`config.mk`:
```
export PLATFORM = asap7
export DESIGN_NAME = dlk_alloc_tracker
export DESIGN_NICKNAME = d
export VERILOG_FILES = /design/src/rtl/dlk_alloc_tracker.sv
export SDC_FILE = /design/constraint.sdc
export NUM_CORES = 1
export LEC_CHECK = 0
export BUFFER_PORTS_ARGS = -buffer_cell BUFx2_ASAP7_75t_R
export CORE_UTILIZATION = 55
export CORNER = TC
export DETAILED_ROUTE_END_ITERATION = 16
export PLACE_DENSITY = 0.83
export RECOVER_POWER = 25
export SLEW_MARGIN = 0
export SYNTH_ARGS = -nofsm -noshare
export SYNTH_HDL_FRONTEND = slang
export SYNTH_SLANG_ARGS = --single-unit
```
`constraint.sdc`:
```
# times in ps, capacitances in fF
create_clock -name clk_i -period 1015 [get_ports clk_i]
set_input_delay 50.75 -clock clk_i [delete_from_list [all_inputs] [get_ports clk_i]]
set_output_delay 50.75 -clock clk_i [all_outputs]
set_load 1 [all_outputs]
```
`src/rtl/dlk_alloc_tracker.sv`:
```
// dlk_alloc_tracker
// Watches the single-issue commit stream for calls into the allocator routine,
// waits for the matching return and forwards the returned pointer (a0) to the
// DLK base-address buffer as a one-cycle write. Abandoned or superseded calls
// and successful writes are counted in saturating debug counters.
module dlk_alloc_tracker #(
   parameter int TIMEOUT = 4096,
   parameter int CNT_W   = 8
) (
   input  logic             clk_i,
   input  logic             rst_ni,
   input  logic             rst_us,
   input  logic [31:0]      malloc_addr_i,
   input  logic             commit_valid_i,
   input  logic [31:0]      commit_pc_i,
   input  logic             commit_is_call_i,
   input  logic [31:0]      commit_target_i,
   input  logic [31:0]      a0_i,
   output logic             en_write_o,
   output logic [31:0]      base_addr_o,
   output logic             busy_o,
   output logic [CNT_W-1:0] alloc_cnt_o,
   output logic [CNT_W-1:0] drop_cnt_o
);

   localparam int TMR_W = $clog2(TIMEOUT);
   localparam logic [TMR_W-1:0] TMR_LAST = TMR_W'(TIMEOUT - 1);

   localparam logic [0:0] IDLE     = 1'b0;
   localparam logic [0:0] WAIT_RET = 1'b1;

   // Counter index 0 counts emitted writes, index 1 counts dropped calls.
   localparam int NUM_CNT = 2;

   logic [0:0]       state_reg, state_next;
   logic [31:0]      ret_pc_reg, ret_pc_next;
   logic [TMR_W-1:0] timer_reg, timer_next;
   logic             en_write_reg, en_write_next;
   logic [31:0]      base_addr_reg, base_addr_next;
   logic [NUM_CNT-1:0] cnt_inc;
   logic [CNT_W-1:0] cnt_val [NUM_CNT];

   logic call_ev;
   logic ret_ev;
   logic tmr_expired;

   assign call_ev     = commit_valid_i && commit_is_call_i && (commit_target_i == malloc_addr_i);
   assign ret_ev      = commit_valid_i && (commit_pc_i == ret_pc_reg);
   assign tmr_expired = (timer_reg == TMR_LAST);

   // Next-state logic: return beats a simultaneous timeout; a call while
   // waiting replaces the pending one and counts it as dropped.
   always_comb begin
      state_next     = state_reg;
      ret_pc_next    = ret_pc_reg;
      timer_next     = timer_reg;
      en_write_next  = 1'b0;
      base_addr_next = base_addr_reg;
      cnt_inc        = '0;
      case (state_reg)
         IDLE: begin
            if (call_ev) begin
               state_next  = WAIT_RET;
               ret_pc_next = commit_pc_i + 32'd4;
               timer_next  = '0;
            end
         end
         default: begin
            timer_next = timer_reg + TMR_W'(1);
            if (ret_ev) begin
               state_next = IDLE;
               if (a0_i != 32'd0) begin
                  en_write_next  = 1'b1;
                  base_addr_next = a0_i;
                  cnt_inc[0]     = 1'b1;
               end
            end else if (call_ev) begin
               ret_pc_next = commit_pc_i + 32'd4;
               timer_next  = '0;
               cnt_inc[1]  = 1'b1;
            end else if (tmr_expired) begin
               state_next = IDLE;
               cnt_inc[1] = 1'b1;
            end
         end
      endcase
   end

   // Tracker state and output registers; debug clear behaves like reset.
   always_ff @(posedge clk_i or negedge rst_ni) begin
      if (!rst_ni) begin
         state_reg     <= IDLE;
         ret_pc_reg    <= '0;
         timer_reg     <= '0;
         en_write_reg  <= 1'b0;
         base_addr_reg <= '0;
      end else if (rst_us) begin
         state_reg     <= IDLE;
         ret_pc_reg    <= '0;
         timer_reg     <= '0;
         en_write_reg  <= 1'b0;
         base_addr_reg <= '0;
      end else begin
         state_reg     <= state_next;
         ret_pc_reg    <= ret_pc_next;
         timer_reg     <= timer_next;
         en_write_reg  <= en_write_next;
         base_addr_reg <= base_addr_next;
      end
   end

   for (genvar gi = 0; gi < NUM_CNT; gi++) begin : g_cnt
      logic [CNT_W-1:0] cnt_reg;

      // Saturating event counter: holds at all-ones instead of wrapping.
      always_ff @(posedge clk_i or negedge rst_ni) begin
         if (!rst_ni) begin
            cnt_reg <= '0;
         end else if (rst_us) begin
            cnt_reg <= '0;
         end else if (cnt_inc[gi] && (cnt_reg != {CNT_W{1'b1}})) begin
            cnt_reg <= cnt_reg + CNT_W'(1);
         end
      end

      assign cnt_val[gi] = cnt_reg;
   end

   assign en_write_o  = en_write_reg;
   assign base_addr_o = base_addr_reg;
   assign busy_o      = (state_reg == WAIT_RET);
   assign alloc_cnt_o = cnt_val[0];
   assign drop_cnt_o  = cnt_val[1];

endmodule

```
==> metrics.md, run 1 <==
| Metric | Value |
|---|---|
| Run status | `finished, final reports clean` |
| Maximum capacitance violations | `0` |
| Vertical die dimension | `14.9 µm` |
| # diodes | `0` |
| Most frequent cell after synthesis | `DFFASRHQNx1_ASAP7_75t_R` |
| Proportion of register bits with asynchronous set or reset after synthesis | `1.00` |
| Setup violators final | `0` |
| Library cell occupying the most area in the post-synthesis netlist | `DFFASRHQNx1_ASAP7_75t_R` |
| Share of post-route cells with drive strength above 1 | `0.397` |
| Setup TNS Final | `0 ps` |
| Number of iterations in the first detailed-routing pass | `4` |
| Worst setup path class | `reg2reg` |
| Number of placement rows | `47` |
| Overall Global Routing Usage | `0.116` |
| Wirelength per Cell | `2.13 µm` |
| Via count of the routed design | `7526` |
| Final layout net count | `1048` |
| Latest clock arrival within the worst-skew pair | `67 ps` |
| Max Slew Vio Count | `0` |
| Setup repair after global routing missed its margin | `false` |
| Post_cts resized | `0` |
| Highest Clock Rate | `1650 MHz` |
| M3 WL post-DR | `1.01 mm` |
| Final core utilization | `0.684` |
| Required time of the worst setup path | `approximately 1100 ps` |
| Power density over the cells | `1470 nW/µm²` |
| Post-detailed-placement cell area | `110 µm²` |
| Share of the cycle needed by the critical path after routing | `0.597` |
| Sequential share of the synthesized area | `0.387` |
| TritonCTS clock tree | `built` |
| Overall die area | `~220 µm²` |
| Via count normalized by instance count | `7.42` |
| DR DRC count | `0` |
| Count of state elements after synthesis | `94` |
| Time the worst path needs with I/O delays and setup | `606 ps` |
| Commonest cells in the synthesized netlist | `DFFASRHQNx1_ASAP7_75t_R (94), INVx1_ASAP7_75t_R (87), AO21x1_ASAP7_75t_R (49), XOR2x2_ASAP7_75t_R (49), AND3x1_ASAP7_75t_R (44)` |
| Post-Synthesis Cells | `653` |
| Library cell used as clock root buffer | `BUFx4_ASAP7_75t_R` |
| Port buffer count | `182` |
| Yosys Warn Count | `1` |
| Detailed-route wire length | `roughly 2.2 mm` |
| Maximum fanout along the worst path | `35` |
| Die X-Extent | `around 15 µm` |
| Static Leakage | `approximately 0.080 µW` |
| Critical path capture point type | `flop` |
| Final WS setup | `409 ps` |
| Area share of the leading cell type in the synthesized netlist | `0.387` |
| Highest ir drop seen on vdd | `between 0.7 and 0.8 mV` |
| Slew Limit Headroom | `0.00606` |
| Netlist cell types | `37` |
| Initial core utilization | `0.562` |
| Clock slew at the register clock pins of the worst setup and hold paths | `30 ps` |
| CTS H-Tree Depth | `3` |
| Buffer count from post-CTS setup fixing | `0` |
| Placeable core region | `around 160 µm²` |
| Drt initial violations | `224` |
| Number of top-level design ports | `183` |
| Global-route wire length before repair | `3.39 mm` |
| M2 Wirelength | `731 µm` |
| Cts bufs inserted | `9` |
| Detail Placement HPWL | `1.69 mm` |
| Number of failing hold endpoints at the final stage | `0` |
| Primary FF master, synth | `DFFASRHQNx1_ASAP7_75t_R` |
| Mean instance size in the synthesized netlist | `0.141 µm²` |
| Slew @ Worst Pin | `around 320 ps` |
| Sink count of the clock tree | `94` |
| Tightest hold margin | `between 10 and 15 ps` |
| Routability congestion estimate from global placement | `between 0.6 and 0.7` |
| Area growth from synthesis to layout | `21.7%` |
| Largest net degree at the start of global routing | `72` |
| M4 layer wire length in the routed design | `265 µm` |
| Worst Hold Class | `in2reg` |
| CP Launch Type | `flop` |
| Post-DRT Antenna Nets | `0` |
| Number of global-route vias before repair | `6920` |
| Post-CTS Hold Buffers | `5` |
| Worst clock skew | `4.83 ps` |
| Bufs on Longest Clock Path | `2` |
| Arrival time worst endpoint | `~660 ps` |
| Mapped Area | `around 90 µm²` |
| Pre-CTS setup slack | `414 ps` |
| Overflow after GRT | `0` |
| Cell types occupying the most area after synthesis | `DFFASRHQNx1_ASAP7_75t_R (39%), XOR2x2_ASAP7_75t_R (8.5%), OA211x2_ASAP7_75t_R (4.7%)` |
| Non-Filler Cell Area, Final | `112 µm²` |
## cells by family after synthesis
logic type / after synthesis / share of synthesized area
XOR/XNOR: 72 / 0.125
buffers and inverters: 118 / 0.0689
other: 1 / 0.000475
AO/OA/AOI/OAI: 157 / 0.199
flip-flops: 94 / 0.387
AND/OR/NAND/NOR: 211 / 0.219
## metal layers
metal | part of all wire | vias up | track usage
M1 | - | 2737 | -
M2 | 0.34 | 4028 | 0.262
M3 | 0.47 | 638 | 0.225
M4 | 0.12 | 123 | 0.0309
M5 | 0.069 | 0 | 0.0533
M6 | 0 | 0 | 0
M7 | 0 | - | 0
## path summary, 6_finish.rpt
path                              endpoint  slack, ps      startpoint  depth (start not counted)
max                          drop_cnt_o[3]        409  ret_pc_reg[25]                          8
min                         base_addr_o[5]         11         a0_i[5]                          2
max reg2reg                  drop_cnt_o[3]        409  ret_pc_reg[25]                          8
min reg2reg                 ret_pc_reg[19]         57  ret_pc_reg[19]                          1
max in group asynchronous   ret_pc_reg[13]        811          rst_ni                          4
min in group asynchronous  base_addr_o[24]         17          rst_ni                          3
## per-stage QoR
stage	instances	power (µW)
after floorplan	746	85.6
after global placement	993	101
after detailed placement	993	101
after CTS	1014	165
after global routing	1014	170
final	1014	165
## worst max-delay path: stages, from the launching register on
cell                     delay (ps)
DFFASRHQNx1_ASAP7_75t_R          70
XOR2x2_ASAP7_75t_R               40
AND5x1_ASAP7_75t_R               40
AND5x1_ASAP7_75t_R               43
AND5x1_ASAP7_75t_R               45
AND3x1_ASAP7_75t_R              128
AOI211x1_ASAP7_75t_R            120
NAND3x1_ASAP7_75t_R              59
AND3x2_ASAP7_75t_R               36
## layout make-up
| type | instances | area [µm²] |
|---|---|---|
| fill | 875 | 51.7 |
| tie | 94 | 4.11 |
| timing repair buffer | 189 | 13.8 |
| clock buffer | 11 | 1.20 |
| clock inverter | 5 | 0.714 |
| multi-input combinational | 440 | 50.1 |
| tap | 94 | 2.74 |
| sequential | 94 | 35.6 |
| inverter | 87 | 3.81 |
## where the power goes
part / switching, µW / internal (µW)
logic: 20.8 / 19.0
registers: 0.583 / 59.6
clock network: 40.5 / 24.2
## cells in the final DEF, fill, tap and decap left out, drive strengths merged, types with 11 or more instances in the layout
| master | n |
|---|---|
| NOR2 | 17 |
| DFFASRHQN | 94 |
| OR4 | 25 |
| XNOR2 | 23 |
| BUF | 200 |
| OR3 | 15 |
| OA211 | 37 |
| AO21 | 49 |
| NAND2 | 32 |
| INV | 91 |
| AND2 | 22 |
| AND3 | 46 |
| TIEHI | 94 |
| XOR2 | 49 |
| OR2 | 11 |
| OAI22 | 24 |
| AND4 | 20 |
No activity file was read; power rests on OpenSTA's default activity.
==> inputs of run 2 (changes only) <==
==> constraint.sdc (replaced) <==
# times in ps, capacitances in fF
create_clock -name clk_i -period 580 [get_ports clk_i]
set_input_delay 29 -clock clk_i [delete_from_list [all_inputs] [get_ports clk_i]]
set_output_delay 29 -clock clk_i [all_outputs]
set_load 1 [all_outputs]
==> run 2 against run 1 <==
Sequential cell count is the same. Sequential power grew 74%. Worst setup slack lost 340 ps. Via count grew 1.7%. Worst hold slack lost 5.1 ps. Die area is the same. Wire length grew 2.6%. Fmax grew 18%. Non-clock buffer count grew 56. Register-to-register slack lost 340 ps. Clock skew grew 1.0 ps.
==> metrics.md, run 2 (synthesized netlist as in run 1, its figures left out) <==
| Metric | Value |
|---|---|
| Setup repair after global routing missed its margin | `false` |
| Placeable core region | `164 µm² (unchanged)` |
| Via count of the routed design | `7653 (+1.7%)` |
| Most used cells in the layout excluding fill and tap cells | `BUFx2_ASAP7_75t_R (240), DFFASRHQNx1_ASAP7_75t_R (94), TIEHIx1_ASAP7_75t_R (94), INVx1_ASAP7_75t_R (87)` |
| Run status | `finished, final reports clean` |
| Required time of the worst setup path | `628 ps (-437 ps)` |
| Sink count of the clock tree | `94 (unchanged)` |
| Worst Hold Class | `in2reg` |
| Post-DRT Antenna Nets | `0 (unchanged)` |
| Share of post-route cells with drive strength above 1 | `0.431 (+0.0346)` |
| CP Cell Sequence | `XOR2x2 -> AND5x1 -> AND5x1 -> AND5x1 -> AND3x1 -> BUFx3 -> AOI211x1 -> NAND3x1 -> AND3x2` |
| Multi-input gate area | `50.1 µm² (unchanged)` |
| End point of the worst hold path | `ret_pc_reg[31]` |
| Slew @ Worst Pin | `249 ps (-69.1 ps)` |
| Number of failing hold endpoints at the final stage | `0 (unchanged)` |
| R2r endpoint | `drop_cnt_o[3]` |
| Kind of cell adding the most delay to the critical path | `simple AND/OR/NAND/NOR gates` |
| DR DRC count | `0 (unchanged)` |
| Drt initial violations | `250 (+12%)` |
| Non-Filler Cell Area, Final | `116 µm² (+3.6%)` |
| Critical Path Max Stage Delay | `75 ps (-53 ps)` |
| Filler cells | `843 (-3.7%)` |
| Number of top-level design ports | `183 (unchanged)` |
| Max Slew Vio Count | `0 (unchanged)` |
| Worst-case reg-to-reg path depth | `9 (+1)` |
| Number of iterations in the first detailed-routing pass | `4 (unchanged)` |
| Port buffer count | `182 (unchanged)` |
| Bufs on Longest Clock Path | `2 (unchanged)` |
| Setup TNS Final | `0 ps (unchanged)` |
| Slowest stage cell on the critical path | `AOI211x1_ASAP7_75t_R` |
| Time the worst path needs with I/O delays and setup | `513 ps (-93.0 ps)` |
| Via count normalized by instance count | `7.15 (-3.6%)` |
| CTS H-Tree Depth | `3 (unchanged)` |
| Initial core utilization | `0.562 (unchanged)` |
| Overall Global Routing Usage | `0.121 (+0.00448)` |
| Area growth from synthesis to layout | `26.1%` |
| Overflow after GRT | `0 (unchanged)` |
| Vertical die dimension | `14.9 µm (unchanged)` |
| Final layout net count | `1104 (+5.3%)` |
| CP Launch Type | `flop` |
| Routability congestion estimate from global placement | `0.605 (-0.44%)` |
| Power density over the cells | `2510 nW/µm² (+71%)` |
| Arrival time worst endpoint | `562 ps (-95 ps)` |
| Largest net degree at the start of global routing | `53 (-26%)` |
| Overall die area | `223 µm² (unchanged)` |
| # diodes | `0 (unchanged)` |
| Share of the cycle needed by the critical path after routing | `0.885 (+0.288)` |
| Number of placement rows | `47 (unchanged)` |
| Clock slew at the register clock pins of the worst setup and hold paths | `32 ps (about the same)` |
| Latest clock arrival within the worst-skew pair | `67 ps (about the same)` |
| Library cell used as clock root buffer | `BUFx4_ASAP7_75t_R` |
| Maximum fanout along the worst path | `34 (-2.9%)` |
| Number of global-route vias before repair | `7232 (+4.5%)` |
| Maximum capacitance violations | `0 (unchanged)` |
| Highest ir drop seen on vdd | `1.81 mV (+150%)` |
| Critical path capture point type | `flop` |
| Cts bufs inserted | `9 (unchanged)` |
| Worst clock skew | `5.86 ps (+1.04 ps)` |
| Slew Limit Headroom | `0.222 (+0.216)` |
| Highest Clock Rate | `1950 MHz (+18%)` |
| Register area | `35.6 µm² (unchanged)` |
| Instance count along the most critical hold path | `4 (+2)` |
| Buffering stage count on the worst path with inverters included | `1 (+1)` |
| Setup violators final | `0 (unchanged)` |
| Most frequent CP cell | `AND5x1_ASAP7_75t_R` |
| Worst setup slack for register-to-register paths | `67 ps (-342 ps)` |
| Buffer count from post-CTS setup fixing | `0 (unchanged)` |
| Static Leakage | `0.0845 µW (+5.3%)` |
| Worst setup path class | `reg2reg` |
| Most common cell after layout, fill and taps aside | `BUFx2_ASAP7_75t_R` |
| Post-detailed-placement cell area | `110 µm² (+0.32%)` |
| Detailed-route wire length | `2.22 mm (+2.6%)` |
| Die X-Extent | `14.9 µm (unchanged)` |
| Critical R2R Launch | `ret_pc_reg[25]` |
| Detail Placement HPWL | `1.69 mm (about the same)` |
| Wirelength per Cell | `2.07 µm (-2.7%)` |
| Launch point of the worst hold path | `commit_pc_i[31]` |
| Global-route wire length before repair | `3.54 mm (+4.4%)` |
| TritonCTS clock tree | `built` |
-- run 2: cell count changes in the layout (fill, tap and decap cells not counted), sizes merged --
cell	change
BUF	+55
INV	+1
-- run 2: routing by layer --
layer,vias to the layer above,wire [µm],GRT usage
M7,-,0,0
M6,0,0,0
M4,125,276,0.0314
M5,0,152,0.0526
M3,682,1060,0.238
M1,2849,-,-
M2,3997,733,0.272
-- run 2: stage by stage --
step / total power [µW] / util / setup WS (ps) / hold WS (ps) / std cells
2_1_floorplan: 150 / - / 182 / 7.84 / 746
3_3_place_gp: 177 / 0.673 / 76.2 / 54.6 / 997
3_5_place_dp: 178 / 0.673 / 70.1 / 54.6 / 997
4_1_cts: 291 / 0.709 / 68.5 / 2.36 / 1070
5_1_grt: 301 / 0.709 / 47.3 / 1.60 / 1070
6_report: 292 / 0.709 / 66.7 / 5.70 / 1070
-- run 2: worst reg2reg max path: stages, from the launching register on --
cell	delay [ps]
DFFASRHQNx1_ASAP7_75t_R	71
XOR2x2_ASAP7_75t_R	41
AND5x1_ASAP7_75t_R	40
AND5x1_ASAP7_75t_R	43
AND5x1_ASAP7_75t_R	45
AND3x1_ASAP7_75t_R	33
BUFx3_ASAP7_75t_R	49
AOI211x1_ASAP7_75t_R	76
NAND3x1_ASAP7_75t_R	59
AND3x2_ASAP7_75t_R	37
-- run 2: area by class of cell --
type / count / area share
multi-input combinational: 440 / 0.431
sequential: 94 / 0.307
timing repair buffer: 245 / 0.154
tie: 94 / 0.0354
inverter: 87 / 0.0328
tap: 94 / 0.0236
clock buffer: 10 / 0.00942
clock inverter: 6 / 0.00653
-- run 2: power breakdown --
group | leakage [µW] | switching [µW] | internal [µW] | total [µW]
Combinational | 0.0693 | 38.1 | 37.7 | 75.9
Clock | 0.00195 | 70.7 | 39.6 | 110
Sequential | 0.0132 | 0.971 | 104 | 105
Total | 0.0845 | 110 | 182 | 292
-- run 2: timing repair --
action                     in CTS  in global routing
hold endpoints to repair      104                  0
setup endpoints to repair       0                  0
hold buffers                   57                  0
resized for setup               0                  0
-- run 2: worst max-delay path by stage --
stage | from | endpoint | depth (start not counted)
2_1_floorplan | ret_pc_reg[25] | drop_cnt_o[3] | 10
3_3_place_gp | ret_pc_reg[25] | drop_cnt_o[3] | 9
3_5_place_dp | ret_pc_reg[25] | drop_cnt_o[3] | 9
4_1_cts | ret_pc_reg[25] | drop_cnt_o[3] | 9
5_1_grt | ret_pc_reg[25] | drop_cnt_o[3] | 9
6_report | ret_pc_reg[25] | drop_cnt_o[3] | 9
